[config.mk]
export PLATFORM = asap7
export DESIGN_NAME = iterative_alu
export DESIGN_NICKNAME = d
export VERILOG_FILES = /design/src/rtl/iterative_alu.sv
export SDC_FILE = /design/constraint.sdc
export NUM_CORES = 2
export LEC_CHECK = 0
export BUFFER_PORTS_ARGS = -buffer_cell BUFx2_ASAP7_75t_R
export CORE_ASPECT_RATIO = 0.75
export CORE_MARGIN = 1.2
export CORE_UTILIZATION = 58
export CORNER = BC
export DETAILED_ROUTE_END_ITERATION = 8
export GPL_ROUTABILITY_DRIVEN = 0
export GPL_TIMING_DRIVEN = 0
export PLACE_DENSITY = 0.78
export SKIP_LAST_GASP = 1
export SLEW_MARGIN = 20
export SYNTH_ARGS = -nofsm -noshare
export SYNTH_HDL_FRONTEND = slang
export SYNTH_SLANG_ARGS = --single-unit
export TNS_END_PERCENT = 100
[constraint.sdc]
# times in ps, capacitances in fF
create_clock -name clock -period 530 [get_ports clock]
set_input_delay 0 -clock clock [delete_from_list [all_inputs] [get_ports clock]]
set_output_delay 0 -clock clock [all_outputs]
set_load 2 [all_outputs]
[src/rtl/iterative_alu.sv]
// iterative_alu: multi-cycle ALU with Booth multiplier and non-restoring divider.
// Define ALU_RADIX4_BOOTH_EN to switch MUL to radix-4 bit-pair Booth recoding.
module iterative_alu #(
    parameter int WIDTH = 32
) (
    input  logic             clock,
    input  logic             clear,
    input  logic             start,
    input  logic [3:0]       opcode,
    input  logic [WIDTH-1:0] input_a,
    input  logic [WIDTH-1:0] input_b,
    output logic             busy,
    output logic             done,
    output logic [WIDTH-1:0] result_lo,
    output logic [WIDTH-1:0] result_hi,
    output logic             overflow,
    output logic             div_zero
);

    localparam int SHW = $clog2(WIDTH);
    localparam int CW  = $clog2(WIDTH + 1);
`ifdef ALU_RADIX4_BOOTH_EN
    localparam int MUL_STEPS = WIDTH / 2;
`else
    localparam int MUL_STEPS = WIDTH;
`endif
    localparam logic [CW-1:0]    MUL_CNT = CW'(MUL_STEPS);
    localparam logic [CW-1:0]    DIV_CNT = CW'(WIDTH);
    localparam logic [CW-1:0]    ONE_CNT = CW'(1);
    localparam logic [SHW:0]     WSZ     = (SHW + 1)'(WIDTH);
    localparam logic [WIDTH-1:0] MIN_VAL = {1'b1, {(WIDTH - 1){1'b0}}};
    localparam logic [WIDTH-1:0] ZERO    = '0;

    localparam logic [3:0] OP_OR   = 4'd0;
    localparam logic [3:0] OP_AND  = 4'd1;
    localparam logic [3:0] OP_NOT  = 4'd2;
    localparam logic [3:0] OP_ADD  = 4'd3;
    localparam logic [3:0] OP_SUB  = 4'd4;
    localparam logic [3:0] OP_NEG  = 4'd5;
    localparam logic [3:0] OP_MUL  = 4'd6;
    localparam logic [3:0] OP_DIV  = 4'd7;
    localparam logic [3:0] OP_SHL  = 4'd8;
    localparam logic [3:0] OP_SHR  = 4'd9;
    localparam logic [3:0] OP_SHRA = 4'd10;
    localparam logic [3:0] OP_ROL  = 4'd11;
    localparam logic [3:0] OP_ROR  = 4'd12;

    typedef enum logic [2:0] {
        S_IDLE,
        S_MUL,
        S_DIV,
        S_DIVFIX,
        S_DONE
    } state_t;

    state_t state;
    state_t state_nxt;

    logic [CW-1:0]    count;

    // Booth working registers: {acc_hi, acc_lo, acc_q} is the shifting product
    logic [WIDTH-1:0] mcand;
    logic [WIDTH+1:0] acc_hi;
    logic [WIDTH-1:0] acc_lo;
    logic             acc_q;

    // Divider working registers operate on magnitudes
    logic [WIDTH+1:0] rem;
    logic [WIDTH-1:0] quo;
    logic [WIDTH-1:0] dvsr;
    logic             sign_q;
    logic             sign_r;
    logic             div_ovf;

    logic             msb_a;
    logic             msb_b;
    logic             quick_op;
    logic [WIDTH-1:0] a_abs;
    logic [WIDTH-1:0] b_abs;

    logic [SHW-1:0]   shamt;
    logic [SHW-1:0]   rotamt;
    logic [SHW:0]     rot_inv;
    logic [WIDTH-1:0] sum;
    logic [WIDTH-1:0] diff;
    logic [WIDTH-1:0] neg;

    logic [WIDTH-1:0] q_lo;
    logic [WIDTH-1:0] q_hi;
    logic             q_ovf;
    logic             q_dz;

    logic [WIDTH+1:0] m_ext;
    logic [WIDTH+1:0] booth_sum;
    logic [WIDTH+1:0] booth_hi_nxt;
    logic [WIDTH-1:0] booth_lo_nxt;
    logic             booth_q_nxt;

    logic [WIDTH+1:0] d_ext;
    logic [WIDTH+1:0] div_shift;
    logic [WIDTH+1:0] div_rem_nxt;
    logic [WIDTH-1:0] div_quo_nxt;
    logic [WIDTH-1:0] rem_mag;
    logic [WIDTH-1:0] quo_out;
    logic [WIDTH-1:0] rem_out;

    assign msb_a = input_a[WIDTH-1];
    assign msb_b = input_b[WIDTH-1];
    assign a_abs = msb_a ? (ZERO - input_a) : input_a;
    assign b_abs = msb_b ? (ZERO - input_b) : input_b;

    // MUL and non-zero DIV iterate; everything else resolves at the start edge
    assign quick_op = !((opcode == OP_MUL) ||
                        ((opcode == OP_DIV) && (input_b != ZERO)));

    assign shamt   = input_b[SHW-1:0];
    assign rotamt  = ({1'b0, shamt} >= WSZ) ? (shamt - WSZ[SHW-1:0]) : shamt;
    assign rot_inv = WSZ - {1'b0, rotamt};
    assign sum     = input_a + input_b;
    assign diff    = input_a - input_b;
    assign neg     = ZERO - input_a;

    // Single-cycle result selection straight from the live operands
    always_comb begin
        q_lo  = '0;
        q_hi  = '0;
        q_ovf = 1'b0;
        q_dz  = 1'b0;
        case (opcode)
            OP_OR:   q_lo = input_a | input_b;
            OP_AND:  q_lo = input_a & input_b;
            OP_NOT:  q_lo = ~input_a;
            OP_ADD: begin
                q_lo  = sum;
                q_ovf = (msb_a == msb_b) && (sum[WIDTH-1] != msb_a);
            end
            OP_SUB: begin
                q_lo  = diff;
                q_ovf = (msb_a != msb_b) && (diff[WIDTH-1] != msb_a);
            end
            OP_NEG: begin
                q_lo  = neg;
                q_ovf = (input_a == MIN_VAL);
            end
            OP_DIV: begin
                q_lo = '1;
                q_hi = input_a;
                q_dz = 1'b1;
            end
            OP_SHL:  q_lo = input_a << shamt;
            OP_SHR:  q_lo = input_a >> shamt;
            OP_SHRA: q_lo = $signed(input_a) >>> shamt;
            OP_ROL:  q_lo = (input_a << rotamt) | (input_a >> rot_inv);
            OP_ROR:  q_lo = (input_a >> rotamt) | (input_a << rot_inv);
            default: q_lo = '0;
        endcase
    end

    assign m_ext = {{2{mcand[WIDTH-1]}}, mcand};

`ifdef ALU_RADIX4_BOOTH_EN
    // Radix-4 Booth step: recode a bit pair, add 0/+-M/+-2M, shift by two
    always_comb begin
        booth_sum = acc_hi;
        case ({acc_lo[1:0], acc_q})
            3'b001, 3'b010: booth_sum = acc_hi + m_ext;
            3'b011:         booth_sum = acc_hi + {m_ext[WIDTH:0], 1'b0};
            3'b100:         booth_sum = acc_hi - {m_ext[WIDTH:0], 1'b0};
            3'b101, 3'b110: booth_sum = acc_hi - m_ext;
            default:        booth_sum = acc_hi;
        endcase
        booth_hi_nxt = {{2{booth_sum[WIDTH+1]}}, booth_sum[WIDTH+1:2]};
        booth_lo_nxt = {booth_sum[1:0], acc_lo[WIDTH-1:2]};
        booth_q_nxt  = acc_lo[1];
    end
`else
    // Radix-2 Booth step: add/sub M on a 01/10 pair, then shift by one
    always_comb begin
        booth_sum = acc_hi;
        case ({acc_lo[0], acc_q})
            2'b01:   booth_sum = acc_hi + m_ext;
            2'b10:   booth_sum = acc_hi - m_ext;
            default: booth_sum = acc_hi;
        endcase
        booth_hi_nxt = {booth_sum[WIDTH+1], booth_sum[WIDTH+1:1]};
        booth_lo_nxt = {booth_sum[0], acc_lo[WIDTH-1:1]};
        booth_q_nxt  = acc_lo[0];
    end
`endif

    assign d_ext = {2'b00, dvsr};

    // Non-restoring step plus the final remainder fix-up and sign application
    always_comb begin
        div_shift   = {rem[WIDTH:0], quo[WIDTH-1]};
        div_rem_nxt = rem[WIDTH+1] ? (div_shift + d_ext) : (div_shift - d_ext);
        div_quo_nxt = {quo[WIDTH-2:0], ~div_rem_nxt[WIDTH+1]};
        rem_mag     = rem[WIDTH+1] ? (rem[WIDTH-1:0] + dvsr) : rem[WIDTH-1:0];
        quo_out     = sign_q ? (ZERO - quo) : quo;
        rem_out     = sign_r ? (ZERO - rem_mag) : rem_mag;
    end

    // State register
    always_ff @(posedge clock or posedge clear) begin
        if (clear) begin
            state <= S_IDLE;
        end else begin
            state <= state_nxt;
        end
    end

    // Next-state logic and handshake outputs
    always_comb begin
        state_nxt = state;
        busy      = 1'b0;
        done      = 1'b0;
        case (state)
            S_IDLE: begin
                if (start) begin
                    if (opcode == OP_MUL) begin
                        state_nxt = S_MUL;
                    end else if (!quick_op) begin
                        state_nxt = S_DIV;
                    end else begin
                        state_nxt = S_DONE;
                    end
                end
            end
            S_MUL: begin
                busy = 1'b1;
                if (count == ONE_CNT) begin
                    state_nxt = S_DONE;
                end
            end
            S_DIV: begin
                busy = 1'b1;
                if (count == ONE_CNT) begin
                    state_nxt = S_DIVFIX;
                end
            end
            S_DIVFIX: begin
                busy      = 1'b1;
                state_nxt = S_DONE;
            end
            S_DONE: begin
                done      = 1'b1;
                state_nxt = S_IDLE;
            end
            default: state_nxt = S_IDLE;
        endcase
    end

    // Operand latch, iteration datapath and result registers
    always_ff @(posedge clock or posedge clear) begin
        if (clear) begin
            count     <= '0;
            mcand     <= '0;
            acc_hi    <= '0;
            acc_lo    <= '0;
            acc_q     <= 1'b0;
            rem       <= '0;
            quo       <= '0;
            dvsr      <= '0;
            sign_q    <= 1'b0;
            sign_r    <= 1'b0;
            div_ovf   <= 1'b0;
            result_lo <= '0;
            result_hi <= '0;
            overflow  <= 1'b0;
            div_zero  <= 1'b0;
        end else begin
            case (state)
                S_IDLE: begin
                    if (start) begin
                        count   <= (opcode == OP_MUL) ? MUL_CNT : DIV_CNT;
                        mcand   <= input_a;
                        acc_hi  <= '0;
                        acc_lo  <= input_b;
                        acc_q   <= 1'b0;
                        rem     <= '0;
                        quo     <= a_abs;
                        dvsr    <= b_abs;
                        sign_q  <= msb_a ^ msb_b;
                        sign_r  <= msb_a;
                        div_ovf <= (input_a == MIN_VAL) && (input_b == '1);
                        if (quick_op) begin
                            result_lo <= q_lo;
                            result_hi <= q_hi;
                            overflow  <= q_ovf;
                            div_zero  <= q_dz;
                        end
                    end
                end
                S_MUL: begin
                    acc_hi <= booth_hi_nxt;
                    acc_lo <= booth_lo_nxt;
                    acc_q  <= booth_q_nxt;
                    count  <= count - ONE_CNT;
                    if (count == ONE_CNT) begin
                        result_lo <= booth_lo_nxt;
                        result_hi <= booth_hi_nxt[WIDTH-1:0];
                        overflow  <= 1'b0;
                        div_zero  <= 1'b0;
                    end
                end
                S_DIV: begin
                    rem   <= div_rem_nxt;
                    quo   <= div_quo_nxt;
                    count <= count - ONE_CNT;
                end
                S_DIVFIX: begin
                    result_lo <= quo_out;
                    result_hi <= rem_out;
                    overflow  <= div_ovf;
                    div_zero  <= 1'b0;
                end
                default: begin
                end
            endcase
        end
    end

endmodule

==> results.cfg <==
[outcome]
outcome = finished clean

[critical_path]
cp_num_buf_inv = 3
r2r_slack_ps = 11
worstSetupPathType = register to register
crit_path_end_kind = register
startpoint_type = register
critical_path_arrival_ps = 575
crit_chain = BUFx2 > AND5x1 > BUFx2 > AO32x1 > XOR2x2 > XNOR2x2 > OR4x1 > OA21x2 > OR4x1 > AO21x1 > NAND2x1 > MAJx2 > MAJx2 > FAx1 > INVx1 > OA211x2 > AOI21x1 > OA211x2 > AOI21x1
slowest_stage = AND5x1
max_stage_delay_ps = 50
cp_top_family = compound AO/OA/AOI/OAI gates
cp_max_fo = 10
crit_required_ps = 586

[sta]
min_period_over_period = 0.979
period_needed_ps = 519
holdWs_ps = 4.48
tightest_slew_ps = 120
slew_violations = 0
report.final.hold_viol_count = 0
skew_ps = 8.95
rsz0062_at_grt = false
fmax_ghz = 1.93
finalSetupViolCount = 0
setup_slack_ps = 10.9
finalSetupTns_ps = 0
max_slew_margin = 0.625

[route]
drt-pass1-iter-count = 8
drc = 0
vias = 57518
drt_wl_total_um = 22700
wl_per_cell_um = 3.96
drtAntennaViolNets = 0
routed_via_density = 10.0
drt_iter0_markers = 2098

[place]
dp.cells = 5558
dp_hpwl_um = 18200
port_buffers = 123
dpl_worst_slack_ps = 2.96

[cts]
clockBufferDepth = 3
cts.sinks = 273
numCtsBuffers = 17
clk_pin_slew_ps = 16
cts-htree-levels = 1
cts_tree = built
clk_latency_ps = 75
cts_root_buffer = BUFx8

[synth]
synthXorXnorAreaFrac = 0.117
yosys.area_share.simple = 0.250
synth_comb_area_leader = compound AO/OA/AOI/OAI gates
ys_seq_area_frac = 0.179
netlist.area_leader.share = 0.179
syn_inst = 4906
synthFlopType = DFFASRHQNx1
synthAdderAreaFrac = 0.0196
syn_area_per_cell_um2 = 0.118
synth_most_common_cell = AO21x1
synth_compound_area_frac = 0.351
synth_top_area_cell = DFFASRHQNx1
synth_area_um2 = 577
ys_top_cells_by_area = DFFASRHQNx1, XNOR2x2, AO21x1
ys_warn_count = 1
async_reset_ff_frac = 1.00
ys_ff_latch = 273
synth_cell_type_count = 48
synth_common_cells = AO21x1, BUFx2, AND2x2, INVx1, OA21x2

[floorplanning]
die_y_um = 29.7
die_x_um = 38.8
die_area_um2 = 1150
num_rows = 100
core-area_um2 = 981
num_io_pins = 139
initial_core_util = 0.588

[cells_and_area]
fillers = 5484
final_nets = 5555
area_growth_pct = 8.43
num_antenna_cells = 0
drive_gt1_frac = 0.446
final-instance-count-excl-fill = 5740

[power_and_ir_drop]
p_leak_nw = 397
vdd_ir_drop_max_v = 0.00912
total_power_mw = 10.8
p_per_area_nw_per_um2 = 17300

[grt]
grt_pass1_vias = 46010
grt_pass1_wl_um = 30800
grt_max_degree = 47
overflow = 0
track_usage = 0.221

[worst_hold_path]
hp-class = input pin to register

[job]
drv_cap = 0
## what timing repair did
action                                  CTS  global route
hold buffers                            150             0
endpoints found under the setup margin    1             1
setup buffers                             0             2
pin swaps                                 0             1
hold endpoints to repair                218             0
gates resized for setup                   1             3
## through the flow
stage               cell area [µm²]  utilization
detailed placement              607        0.619
CTS                             625        0.637
global route                    625        0.637
floorplan                       589            -
finish                          625        0.637
global placement                605        0.617
## cells in the final DEF (no fill, tap or decap), types with 15 or more instances in the layout
cell,netlist,final
NAND2x1,325,325
XOR2x2,141,141
OA22x2,36,36
AO221x1,150,150
XNOR2x2,281,281
BUFx16f,0,20
NOR3x1,15,15
AO21x1,509,509
AOI22x1,23,23
AND5x1,35,34
MAJx2,77,77
AO32x1,106,106
OAI22x1,72,72
AO22x1,19,19
OR2x2,194,194
OR4x1,47,47
OA222x2,19,19
AND2x2,363,363
AND4x1,86,86
TIEHIx1,1,273
NOR2x1,180,180
DFFASRHQNx1,273,273
OA211x2,207,207
OR3x1,174,174
AND3x1,126,126
OAI21x1,114,114
OR5x1,19,19
AOI211x1,35,35
INVx1,348,346
BUFx2,420,694
NAND3x1,16,16
OA21x2,326,326
AOI21x1,85,85
## worst reg2reg max path: cells and delay by family (launching register included)
family / cells / stage delay, ps
AOI/OAI and AO/OA: 7 / 138
adders and majority gates: 3 / 74
xor gates and xnor gates: 2 / 64
DFF: 1 / 39
buffers and inverters: 3 / 68
and+or+nand+nor: 4 / 123
## flip-flops by register name, indices dropped and copies added (netlist names), 3 cells and up
signal     flops
acc_hi        33
acc_lo        32
count          6
dvsr          32
mcand         32
quo           32
rem           34
result_hi     32
result_lo     32
state          3
## area by class of cell
type,count,area (µm²),area share
multi-input combinational,3848,426,0.681
sequential,273,103,0.165
buffer,435,32.3,0.0516
timing repair buffer,281,22.0,0.0352
inverter,349,15.3,0.0245
tie,273,11.9,0.0191
tap,251,7.32,0.0117
clock buffer,20,5.39,0.00863
clock inverter,10,1.75,0.00280
## metal layers
metal  track usage  vias to the layer above  wire length, µm
M7               0                        -                9
M6          0.0545                       16              905
M5          0.0404                      546              868
M4           0.193                     1398             5940
M3           0.363                     7661             8750
M2           0.476                    29425             6230
M1               -                    18472                -
## report_power, final
group | switching [mW] | leakage, nW | total, mW | internal [mW]
sequential | 0.324 | 30.9 | 1.56 | 1.24
clock | 0.328 | 6.30 | 0.631 | 0.303
combinational | 4.38 | 359 | 8.62 | 4.24
total | 5.03 | 397 | 10.8 | 5.78
## path summary, 6_finish.rpt
| check | cells after the start | startpoint | endpoint |
|---|---|---|---|
| setup / recovery | 19 | mcand[4] | result_hi[31] |
| hold / removal | 6 | input_b[27] | dvsr[29] |
| setup reg to reg | 19 | mcand[4] | result_hi[31] |
| hold reg to reg | 1 | result_lo[12] | result_lo[12] |
| max in group asynchronous | 11 | clear | dvsr[2] |
| min in group asynchronous | 8 | clear | result_hi[15] |
## kinds of logic (layout without fill, tap and decap cells)
family	count (synthesis)	count (layout)
compound gates	1760	1760
xor+xnor	422	422
fa+ha+maj	83	83
buf+inv	784	1095
flops	273	273
other cells	1	273
simple gates	1583	1583
(Power assumes the default switching activity.)
